$ cat src/rtl/rf_dump_reader_pkg.sv
// Shared definitions for the register-file dump reader and its neighbours
// (register file, CPU top): register-file geometry and the dump FSM states.
package rf_dump_reader_pkg;

  localparam int REG_ADDR_W = 5;
  localparam int REG_DATA_W = 32;
  localparam int NUM_REGS   = 32;

  typedef enum logic [1:0] {
    ST_IDLE  = 2'd0,
    ST_FETCH = 2'd1,
    ST_SEND  = 2'd2
  } dump_state_e;

  // A snooped write makes the dump incoherent when it lands on a non-zero
  // register that has already been sampled (first..idx). idx itself counts:
  // during its FETCH cycle the pre-write value is the one captured.
  function automatic logic snoop_hit(
    input logic                  wr_en,
    input logic [REG_ADDR_W-1:0] wr_addr,
    input logic [REG_ADDR_W-1:0] first,
    input logic [REG_ADDR_W-1:0] idx
  );
    return wr_en && (wr_addr != {REG_ADDR_W{1'b0}}) &&
           (wr_addr >= first) && (wr_addr <= idx);
  endfunction

endpackage

$ cat src/rtl/rf_dump_reader.sv
// Register-file dump reader: walks the register-file read port from
// FIRST_REG to LAST_REG and streams each value over valid/ready, flagging
// the dump dirty when an already-sampled register is overwritten mid-dump.
module rf_dump_reader
  import rf_dump_reader_pkg::*;
#(
  parameter int FIRST_REG = 0,
  parameter int LAST_REG  = 31
) (
  input  logic                  clk,
  input  logic                  rst,
  input  logic                  start,
  input  logic                  abort,
  output logic [REG_ADDR_W-1:0] rd_addr,
  input  logic [REG_DATA_W-1:0] rd_data,
  input  logic                  wr_en,
  input  logic [REG_ADDR_W-1:0] wr_addr,
  output logic                  out_valid,
  input  logic                  out_ready,
  output logic [REG_DATA_W-1:0] out_data,
  output logic [REG_ADDR_W-1:0] out_idx,
  output logic                  out_last,
  output logic                  busy,
  output logic                  done,
  output logic                  dirty
);

  localparam logic [REG_ADDR_W-1:0] FIRST_IDX = REG_ADDR_W'(FIRST_REG);
  localparam logic [REG_ADDR_W-1:0] LAST_IDX  = REG_ADDR_W'(LAST_REG);

  dump_state_e             state_q,     state_d;
  logic [REG_ADDR_W-1:0]   idx_q,       idx_d;
  logic                    out_valid_q, out_valid_d;
  logic [REG_DATA_W-1:0]   out_data_q,  out_data_d;
  logic [REG_ADDR_W-1:0]   out_idx_q,   out_idx_d;
  logic                    out_last_q,  out_last_d;
  logic                    busy_q,      busy_d;
  logic                    done_q,      done_d;
  logic                    dirty_q,     dirty_d;

  // Next-state logic: dump sequencing, handshake, abort and dirty snooping.
  always_comb begin
    state_d     = state_q;
    idx_d       = idx_q;
    out_valid_d = out_valid_q;
    out_data_d  = out_data_q;
    out_idx_d   = out_idx_q;
    out_last_d  = out_last_q;
    busy_d      = busy_q;
    done_d      = 1'b0;
    dirty_d     = dirty_q;

    // Sticky coherency flag; only a new accepted start clears it.
    if (busy_q && snoop_hit(wr_en, wr_addr, FIRST_IDX, idx_q)) begin
      dirty_d = 1'b1;
    end else begin
      dirty_d = dirty_q;
    end

    case (state_q)
      ST_IDLE: begin
        // start beats a simultaneous abort; abort alone does nothing here.
        if (start) begin
          state_d = ST_FETCH;
          idx_d   = FIRST_IDX;
          dirty_d = 1'b0;
          busy_d  = 1'b1;
        end else begin
          state_d = ST_IDLE;
        end
      end

      ST_FETCH: begin
        if (abort) begin
          state_d     = ST_IDLE;
          out_valid_d = 1'b0;
          busy_d      = 1'b0;
          dirty_d     = dirty_q;
        end else begin
          // rd_addr has equalled idx for this whole cycle, so rd_data is valid.
          out_data_d  = rd_data;
          out_idx_d   = idx_q;
          out_last_d  = (idx_q == LAST_IDX);
          out_valid_d = 1'b1;
          state_d     = ST_SEND;
        end
      end

      ST_SEND: begin
        if (abort) begin
          // Abort wins over a same-cycle handshake; no done pulse.
          state_d     = ST_IDLE;
          out_valid_d = 1'b0;
          busy_d      = 1'b0;
          dirty_d     = dirty_q;
        end else if (out_valid_q && out_ready) begin
          out_valid_d = 1'b0;
          if (out_last_q) begin
            state_d = ST_IDLE;
            busy_d  = 1'b0;
            done_d  = 1'b1;
          end else begin
            // LAST_REG ends the walk, so idx never needs to wrap.
            idx_d   = idx_q + 5'd1;
            state_d = ST_FETCH;
          end
        end else begin
          state_d = ST_SEND;
        end
      end

      default: begin
        state_d     = ST_IDLE;
        out_valid_d = 1'b0;
        busy_d      = 1'b0;
      end
    endcase
  end

  // State and output registers with asynchronous active-low reset.
  always_ff @(posedge clk or negedge rst) begin
    if (!rst) begin
      state_q     <= ST_IDLE;
      idx_q       <= FIRST_IDX;
      out_valid_q <= 1'b0;
      out_data_q  <= {REG_DATA_W{1'b0}};
      out_idx_q   <= {REG_ADDR_W{1'b0}};
      out_last_q  <= 1'b0;
      busy_q      <= 1'b0;
      done_q      <= 1'b0;
      dirty_q     <= 1'b0;
    end else begin
      state_q     <= state_d;
      idx_q       <= idx_d;
      out_valid_q <= out_valid_d;
      out_data_q  <= out_data_d;
      out_idx_q   <= out_idx_d;
      out_last_q  <= out_last_d;
      busy_q      <= busy_d;
      done_q      <= done_d;
      dirty_q     <= dirty_d;
    end
  end

  // The read address is the registered index itself.
  assign rd_addr   = idx_q;
  assign out_valid = out_valid_q;
  assign out_data  = out_data_q;
  assign out_idx   = out_idx_q;
  assign out_last  = out_last_q;
  assign busy      = busy_q;
  assign done      = done_q;
  assign dirty     = dirty_q;

endmodule

$ cat config.mk
export PLATFORM = ihp-sg13g2
export DESIGN_NAME = rf_dump_reader
export DESIGN_NICKNAME = d
export VERILOG_FILES = /design/src/rtl/rf_dump_reader_pkg.sv /design/src/rtl/rf_dump_reader.sv
export SDC_FILE = /design/constraint.sdc
export NUM_CORES = 1
export LEC_CHECK = 0
export BUFFER_PORTS_ARGS = -buffer_cell sg13g2_buf_2
export CORE_MARGIN = 20
export CORE_UTILIZATION = 40
export CTS_BUF_LIST = sg13g2_buf_4
export DETAILED_ROUTE_END_ITERATION = 16
export PLACE_DENSITY = 0.7
export SLEW_MARGIN = 5
export SYNTH_ARGS = -nofsm -noshare
export SYNTH_HDL_FRONTEND = slang
export SYNTH_SLANG_ARGS = --single-unit
$ cat constraint.sdc
create_clock -name clk -period 1.1 [get_ports clk]
set_input_delay 0.22 -clock clk [delete_from_list [all_inputs] [get_ports clk]]
set_output_delay 0.22 -clock clk [all_outputs]
set_load 0.03 [all_outputs]
==> impl_metrics.env, run 1 <==
export IMPL_critPathKind="flip-flop to flip-flop"
export IMPL_grt_use_total=0.0559
export IMPL_ys_types=27
export IMPL_synthesis_area_um2=3860
export IMPL_fmax_mhz=983
export IMPL_synth_area_leaders="dfrbpq_1 (62%), mux2_1 (17%), buf_16 (2.4%)"
export IMPL_post_cts_setup_buffers=0
export IMPL_crit_path_start_kind="flip-flop"
export IMPL_wirelength_um=7890
export IMPL_place_area_um2=4760
export IMPL_min_path_type="input port to flip-flop"
export IMPL_synth_yosys_warnings=1
export IMPL_die_height_um=138
export IMPL_arrival_ns=1.12
export IMPL_max_slew_margin=0.903
export IMPL_initial_utilization=0.417
export IMPL_rsz0062_at_grt="false"
export IMPL_gp_congestion=0.554
export IMPL_crit_family="simple AND/OR/NAND/NOR gates"
export IMPL_ys_seq_area_frac=0.622
export IMPL_synth_ff_latch_count=49
export IMPL_maxCapViolCount=0
export IMPL_end_kind="flip-flop"
export IMPL_firstDrtPassIters=4
export IMPL_clk_path_buf_depth=2
export IMPL_tns_ns=0
export IMPL_dieArea_um2=19100
export IMPL_synth_top_area_share=0.622
export IMPL_final_cell_mix="buf_2 (92), dfrbpq_1 (49), mux2_1 (37)"
export IMPL_finalMaxSlewViolations=0
export IMPL_mostFrequentLayoutCell="buf_2"
export IMPL_cts_max_level=3
export IMPL_synth_top_cell_by_area="dfrbpq_1"
export IMPL_drt_iter0_drc=47
export IMPL_place_port_buffers=89
export IMPL_drcViolationCount=0
export IMPL_whs_ns=0.177
export IMPL_synth_area_per_cell_um2=24.4
export IMPL_fill_cells=503
export IMPL_synth_compound_area_frac=0.0540
export IMPL_report_power_total_uw=5440
export IMPL_diodes=0
export IMPL_crit_chain="nor2b_1 -> and2_1 -> buf_8 -> buf_4 -> mux2_1"
export IMPL_cts_tree="built"
export IMPL_status="finished clean"
export IMPL_ir_worst_vdd_mv=5.84
export IMPL_crit_path_top_delay_cell="dfrbpq_1"
export IMPL_grt_ovfl_total=0
export IMPL_hold_violations=0
export IMPL_drive_gt1_frac=0.396
export IMPL_grt_pass1_wl_um=11800
export IMPL_rows=25
export IMPL_powerDensity_nw_per_um2=1100
export IMPL_drv_fanout=0
export IMPL_required_ns=1.21
export IMPL_grt_pass1_vias=1692
export IMPL_hpwl_um=6440
export IMPL_cp_max_fo=8
export IMPL_clk_pin_slew_ns=0.05
export IMPL_hold_buffers=0
export IMPL_clock_skew_ns=0.00813
export IMPL_period_share=0.925
export IMPL_n_tap_cell=0
export IMPL_area_growth_pct=27.8
export IMPL_final_area_um2=4930
export IMPL_num_vias=1528
export IMPL_ios=90
export IMPL_insertion_delay_ns=0.23
export IMPL_syn_inst=158
export IMPL_layout_nets=321
export IMPL_coreArea_um2=9250
export IMPL_cts_resized=0
export IMPL_numCtsBuffers=9
export IMPL_drtAntennaViolNets=0
export IMPL_grt_max_degree=9
export IMPL_power_leakage_uw=0.303
export IMPL_synth_fp_nets=201
export IMPL_worst_pin_slew_ns=0.242
export IMPL_routed_via_density=5.40
export IMPL_synth_simple_area_share=0.0809
export IMPL_setup_viol=0
export IMPL_muxShareOfSynthArea=0.184
export IMPL_routedWlPerCell_um=27.9
export IMPL_synth_xor_area_share=0.00376
export IMPL_cpPeakStageDelay_ns=0.23
export IMPL_cts_sinks=49
export IMPL_crit_buf_inv=2
export IMPL_grt_antenna_before_repair=0
export IMPL_die_w_um=138
export IMPL_synth_comb_area_leader="multiplexers"
export IMPL_cts_root_buffer_cell="buf_4"
export IMPL_min_period_ns=1.02
==> cell families after synthesis <==
logic type | Yosys count
flip-flops | 49
multiplexers | 39
AND/OR/NAND/NOR | 32
AO/OA/AOI/OAI | 21
buffers and inverters | 16
XOR/XNOR | 1
==> through the flow <==
stage / setup slack, ns / std cells / util
4_1_cts: 0.0759 / 283 / 0.533
3_5_place_dp: 0.0850 / 267 / 0.515
2_1_floorplan: 0.0703 / 158 / -
6_report: 0.0829 / 283 / 0.533
5_1_grt: 0.00671 / 283 / 0.533
3_3_place_gp: 0.107 / 267 / 0.515
==> cell type report <==
class / count / area, µm² / area share
Timing Repair Buffer: 114 / 1060 / 0.214
Inverter: 11 / 59.9 / 0.0121
Sequential cell: 49 / 2400 / 0.487
Clock inverter: 7 / 38.1 / 0.00772
Multi-Input combinational cell: 93 / 1250 / 0.253
Clock buffer: 9 / 131 / 0.0265
==> path summary, 6_finish.rpt <==
path,from,endpoint,cells after the start,slack (ns)
worst max register to register,state_q[0],out_data[0],5,0.08
worst min-delay path,rd_data[3],out_data[3],2,0.18
min in group asynchronous,rst,out_data[18],1,0.23
max in group asynchronous,rst,out_data[24],3,0.51
worst max-delay path,state_q[0],out_data[0],5,0.08
worst min register to register,busy,busy,2,0.30
==> sequential cells by signal, summed over array words and instances (netlist names) <==
name and flops:
dirty 1, done 1, state_q 2, out_last 1, out_data 32, rd_addr 5, out_idx 5, busy 1
out_valid 1
==> synthesized netlist by cell type, drive strengths merged <==
| cell | count |
|---|---|
| a22oi | 2 |
| inv | 11 |
| nand3b | 1 |
| and2 | 3 |
| nand2 | 9 |
| nand3 | 2 |
| o21ai | 9 |
| xnor2 | 1 |
| or4 | 1 |
| and4 | 1 |
| nor2b | 5 |
| nor4 | 4 |
| a21o | 1 |
| buf | 5 |
| nor2 | 4 |
| nand2b | 2 |
| a21oi | 7 |
| dfrbpq | 49 |
| mux2 | 39 |
| a221oi | 2 |
==> report_power, final <==
part,switching (µW),total [µW],internal (µW)
clock,394,716,321
combinational,812,1460,643
sequential,171,3270,3100
==> per-layer routing <==
metal / GRT usage / wire length [µm]
Metal2: 0.131 / 4070
Metal4: 0 / 56
Metal3: 0.0963 / 3760
Metal5: 0 / 5
(Power assumes the default switching activity.)
==> run 2: changes to the inputs <==
--- a/config.mk
+++ b/config.mk
@@ -8,7 +8,7 @@
 export BUFFER_PORTS_ARGS = -buffer_cell sg13g2_buf_2
 export CORE_MARGIN = 20
 export CORE_UTILIZATION = 40
-export CTS_BUF_LIST = sg13g2_buf_4
+export CTS_BUF_LIST = sg13g2_buf_16
 export DETAILED_ROUTE_END_ITERATION = 16
 export PLACE_DENSITY = 0.7
 export SLEW_MARGIN = 5
==> impl_metrics.env, run 2 (synthesized netlist as in run 1, its figures left out) <==
export IMPL_status="finished clean"
export IMPL_grt_pass1_wl_um=11800
export IMPL_drt_iter0_drc=40
export IMPL_hold_depth=2
export IMPL_largest_register_ff_count=32
export IMPL_num_vias=1533
export IMPL_grt_ovfl_total=0
export IMPL_setup_viol=0
export IMPL_hold_violations=0
export IMPL_r2r_start="state_q[0]"
export IMPL_wirelength_um=7890
export IMPL_dpl_cell_count=267
export IMPL_critPathKind="flip-flop to flip-flop"
export IMPL_insertion_delay_ns=0.16
export IMPL_whs_ns=0.249
export IMPL_hold_buffers=0
export IMPL_place_port_buffers=89
export IMPL_grt_use_total=0.0559
export IMPL_grt_pass1_vias=1691
export IMPL_finalMaxSlewViolations=0
export IMPL_die_w_um=138
export IMPL_cts_sinks=49
export IMPL_gp_congestion=0.554
export IMPL_firstDrtPassIters=4
export IMPL_maxCapViolCount=0
export IMPL_crit_family="simple AND/OR/NAND/NOR gates"
export IMPL_place_area_um2=4760
export IMPL_setup_slack_ns=0.0892
export IMPL_tns_ns=0
export IMPL_fill_cells=480
export IMPL_layout_nets=321
export IMPL_n_tap_cell=0
export IMPL_hpwl_um=6440
export IMPL_cpPeakStageDelay_ns=0.22
export IMPL_clk_pin_slew_ns=0.02
export IMPL_ir_worst_vdd_mv=7.64
export IMPL_ios=90
export IMPL_drive_gt1_frac=0.396
export IMPL_cts_resized=0
export IMPL_clock_skew_ns=0.00221
export IMPL_routed_via_density=5.42
export IMPL_clk_path_buf_depth=2
export IMPL_fmax_mhz=989
export IMPL_diodes=0
export IMPL_worst_pin_slew_ns=0.245
export IMPL_drcViolationCount=0
export IMPL_cp_max_fo=8
export IMPL_max_slew_margin=0.902
export IMPL_wl_metal3_um=3780
export IMPL_power_leakage_uw=0.295
export IMPL_final_cells=283
export IMPL_post_cts_setup_buffers=0
export IMPL_die_height_um=138
export IMPL_min_period_ns=1.01
export IMPL_rsz0062_at_grt="false"
export IMPL_coreArea_um2=9250
export IMPL_cts_tree="built"
export IMPL_wl_metal4_um=34
export IMPL_r2r_slack_ns=0.09
export IMPL_drv_fanout=0
export IMPL_powerDensity_nw_per_um2=1240
export IMPL_drtAntennaViolNets=0
export IMPL_final_cell_mix="buf_2 (92), dfrbpq_1 (49), mux2_1 (37)"
export IMPL_mostFrequentLayoutCell="buf_2"
export IMPL_crit_chain="nor2b_1 -> and2_1 -> buf_8 -> buf_4 -> mux2_1"
export IMPL_rows=25
export IMPL_period_share=0.919
export IMPL_hp_start="rd_data[3]"
export IMPL_crit_path_start_kind="flip-flop"
export IMPL_numCtsBuffers=9
export IMPL_cp_num_cells=5
export IMPL_required_ns=1.14
export IMPL_initial_utilization=0.417
export IMPL_grt_antenna_before_repair=0
export IMPL_end_kind="flip-flop"
export IMPL_dieArea_um2=19100
export IMPL_rr_worst_depth=5
export IMPL_worstHoldEndpoint="out_data[3]"
export IMPL_place_ws_ns=0.0850
export IMPL_routedWlPerCell_um=27.9
export IMPL_area_growth_pct=35.0
export IMPL_arrival_ns=1.05
export IMPL_min_path_type="input port to flip-flop"
export IMPL_wl_metal2_um=4070
export IMPL_final_area_um2=5210
export IMPL_cts_root_buffer_cell="buf_16"
export IMPL_cts_max_level=3
export IMPL_grt_max_degree=9
export IMPL_crit_buf_inv=2
export IMPL_crit_path_top_delay_cell="dfrbpq_1"
export IMPL_timing_rr_end="out_data[0]"
run 2: changes by cell type in the layout (fill, tap and decap cells not counted):
cell	delta
buf_16	+9
buf_4	-9
run 2: cell type report:
class | instances | area (µm²) | area share
clock buffer | 9 | 408 | 0.0783
multi-input combinational | 93 | 1250 | 0.239
sequential | 49 | 2400 | 0.461
inverter | 11 | 59.9 | 0.0115
timing repair buffer | 114 | 1060 | 0.203
clock inverter | 7 | 38.1 | 0.00731
run 2: worst max path at each step:
stage | from | to | slack [ns]
floorplan | out_valid | rd_addr[2] | 0.07
global placement | abort | out_data[30] | 0.11
detailed placement | out_ready | rd_addr[0] | 0.09
CTS | state_q[0] | out_data[0] | 0.09
global route | state_q[0] | out_idx[0] | 0.01
finish | state_q[0] | out_data[0] | 0.09
run 2: worst reg2reg max path, stage delays in order (launching register included):
cell	delay, ns
dfrbpq_1	0.22
nor2b_1	0.15
and2_1	0.14
buf_8	0.10
buf_4	0.12
mux2_1	0.16
run 2: per-stage QoR:
| stage | util | total power (µW) |
|---|---|---|
| 2_1_floorplan | - | 4190 |
| 3_3_place_gp | 0.515 | 4760 |
| 3_5_place_dp | 0.515 | 4780 |
| 4_1_cts | 0.563 | 6540 |
| 5_1_grt | 0.563 | 6690 |
| 6_report | 0.563 | 6480 |
run 2: metal layers:
layer   GRT usage  up-vias  share of wire
Metal5          0        -              0
Metal4          0        0         0.0043
Metal3     0.0952       10           0.48
Metal2      0.133      685           0.52
Metal1          -      838              -
run 2: power breakdown:
part	switching [µW]	total, µW	internal [µW]
clock network	533	1740	1210
logic	812	1460	643
registers	171	3280	3110
total	1520	6480	4960
==> run 3: changes to the inputs <==
--- a/config.mk
+++ b/config.mk
@@ -8,10 +8,9 @@
 export BUFFER_PORTS_ARGS = -buffer_cell sg13g2_buf_2
 export CORE_MARGIN = 20
 export CORE_UTILIZATION = 40
-export CTS_BUF_LIST = sg13g2_buf_16
+export CTS_BUF_LIST = sg13g2_buf_8
 export DETAILED_ROUTE_END_ITERATION = 16
-export PLACE_DENSITY = 0.7
-export SLEW_MARGIN = 5
+export PLACE_DENSITY_LB_ADDON = 0.1
 export SYNTH_ARGS = -nofsm -noshare
 export SYNTH_HDL_FRONTEND = slang
 export SYNTH_SLANG_ARGS = --single-unit
==> impl_metrics.env, run 3 (synthesized netlist as in run 1, its figures left out) <==
export IMPL_status="finished clean"
export IMPL_dieArea_um2=19100
export IMPL_clk_pin_slew_ns=0.03
export IMPL_die_height_um=138
export IMPL_worst_setup_path_startpoint="state_q[0]"
export IMPL_rr_worst_depth=5
export IMPL_clock_skew_ns=0.00184
export IMPL_drive_gt1_frac=0.406
export IMPL_insertion_delay_ns=0.17
export IMPL_grt_antenna_before_repair=0
export IMPL_crit_path_start_kind="flip-flop"
export IMPL_gp_congestion=0.533
export IMPL_ios=90
export IMPL_drtAntennaViolNets=0
export IMPL_area_growth_pct=29.6
export IMPL_powerDensity_nw_per_um2=1160
export IMPL_drt_iter0_drc=61
export IMPL_numCtsBuffers=9
export IMPL_worst_pin_slew_ns=0.234
export IMPL_fill_cells=500
export IMPL_routedWlPerCell_um=27.1
export IMPL_fmax_mhz=971
export IMPL_wirelength_um=7680
export IMPL_grt_use_total=0.0558
export IMPL_cts_sinks=49
export IMPL_cp_max_fo=5
export IMPL_setup_slack_ns=0.0704
export IMPL_hold_violations=0
export IMPL_grt_max_degree=9
export IMPL_num_vias=1520
export IMPL_max_slew_margin=0.907
export IMPL_final_area_um2=5000
export IMPL_ir_worst_vdd_mv=6.69
export IMPL_hold_buffers=0
export IMPL_firstDrtPassIters=4
export IMPL_place_area_um2=4730
export IMPL_min_path_type="input port to flip-flop"
export IMPL_worstHoldEndpoint="done"
export IMPL_coreArea_um2=9250
export IMPL_clk_path_buf_depth=2
export IMPL_die_w_um=138
export IMPL_grt_pass1_vias=1701
export IMPL_finalMaxSlewViolations=0
export IMPL_routed_via_density=5.37
export IMPL_register_area_um2=2400
export IMPL_cts_tree="built"
export IMPL_drcViolationCount=0
export IMPL_largest_register_ff_count=32
export IMPL_hold_depth=2
export IMPL_maxCapViolCount=0
export IMPL_critPathKind="flip-flop to flip-flop"
export IMPL_n_tap_cell=0
export IMPL_setup_viol=0
export IMPL_hpwl_um=6170
export IMPL_initial_utilization=0.417
export IMPL_required_ns=1.16
export IMPL_arrival_ns=1.09
export IMPL_drv_fanout=0
export IMPL_grt_pass1_wl_um=11500
export IMPL_cpPeakStageDelay_ns=0.22
export IMPL_min_period_ns=1.03
export IMPL_end_kind="flip-flop"
export IMPL_multi_input_area_um2=1250
export IMPL_period_share=0.936
export IMPL_hp_start="abort"
export IMPL_r2r_slack_ns=0.07
export IMPL_place_port_buffers=89
export IMPL_power_leakage_uw=0.300
export IMPL_mostFrequentLayoutCell="buf_2"
export IMPL_cts_root_buffer_cell="buf_8"
export IMPL_diodes=0
export IMPL_cts_max_level=3
export IMPL_final_cell_mix="buf_2 (96), dfrbpq_1 (49), mux2_1 (37)"
export IMPL_grt_ovfl_total=0
export IMPL_timing_rr_end="rd_addr[3]"
export IMPL_rows=25
export IMPL_place_ws_ns=0.0479
export IMPL_crit_chain="nand2b_2 -> nor4_2 -> buf_2 -> mux2_2 -> nor2b_1"
export IMPL_r2r_start="state_q[0]"
export IMPL_crit_path_top_delay_cell="dfrbpq_1"
export IMPL_layout_nets=321
-- run 3: timing repair --
action,in CTS,in global routing
endpoints found under the setup margin,0,2
setup buffers,0,2
resized for setup,0,1
-- run 3: area by class of cell --
class | count | share of cell area
Multi-Input combinational cell | 93 | 0.250
Timing Repair Buffer | 114 | 0.208
Sequential cell | 49 | 0.480
Clock inverter | 7 | 0.00762
Clock buffer | 9 | 0.0424
Inverter | 11 | 0.0120
-- run 3: metrics by stage --
step | hold slack [ns] | setup TNS [ns] | total power (µW) | instances | utilization
4_1_cts | 0.218 | 0 | 5840 | 281 | 0.538
6_report | 0.232 | 0 | 5780 | 283 | 0.541
2_1_floorplan | 0.281 | 0 | 4190 | 158 | -
3_5_place_dp | 0.302 | 0 | 4760 | 265 | 0.511
3_3_place_gp | 0.298 | 0 | 4750 | 265 | 0.511
5_1_grt | 0.222 | -0.00205 | 6000 | 283 | 0.541
-- run 3: worst max-delay path: cells and delay by family, from the launching register on --
| family | cells | cell delay, ns |
|---|---|---|
| buffers and inverters | 1 | 0.14 |
| flip-flops | 1 | 0.22 |
| multiplexers | 1 | 0.18 |
| AND/OR/NAND/NOR | 3 | 0.39 |
-- run 3: worst max-delay path by stage --
stage | end | slack (ns) | depth (start not counted)
floorplan | rd_addr[2] | 0.07 | 5
global placement | rd_addr[2] | 0.07 | 6
detailed placement | rd_addr[2] | 0.05 | 6
CTS | rd_addr[2] | 0.05 | 5
global route | rd_addr[4] | -0.002 | 6
finish | rd_addr[3] | 0.07 | 5
-- run 3: metal layers --
layer   global-route usage  vias up  wire, µm
Metal2               0.136      679      4140
Metal1                   -      841         -
Metal4                   0        0         0
Metal5                   0        -         0
Metal3              0.0923        0      3540
-- run 3: power by group --
part	total (µW)	switching, µW	internal (µW)
Clock	1070	448	621
Combinational	1430	798	635
Sequential	3280	169	3110
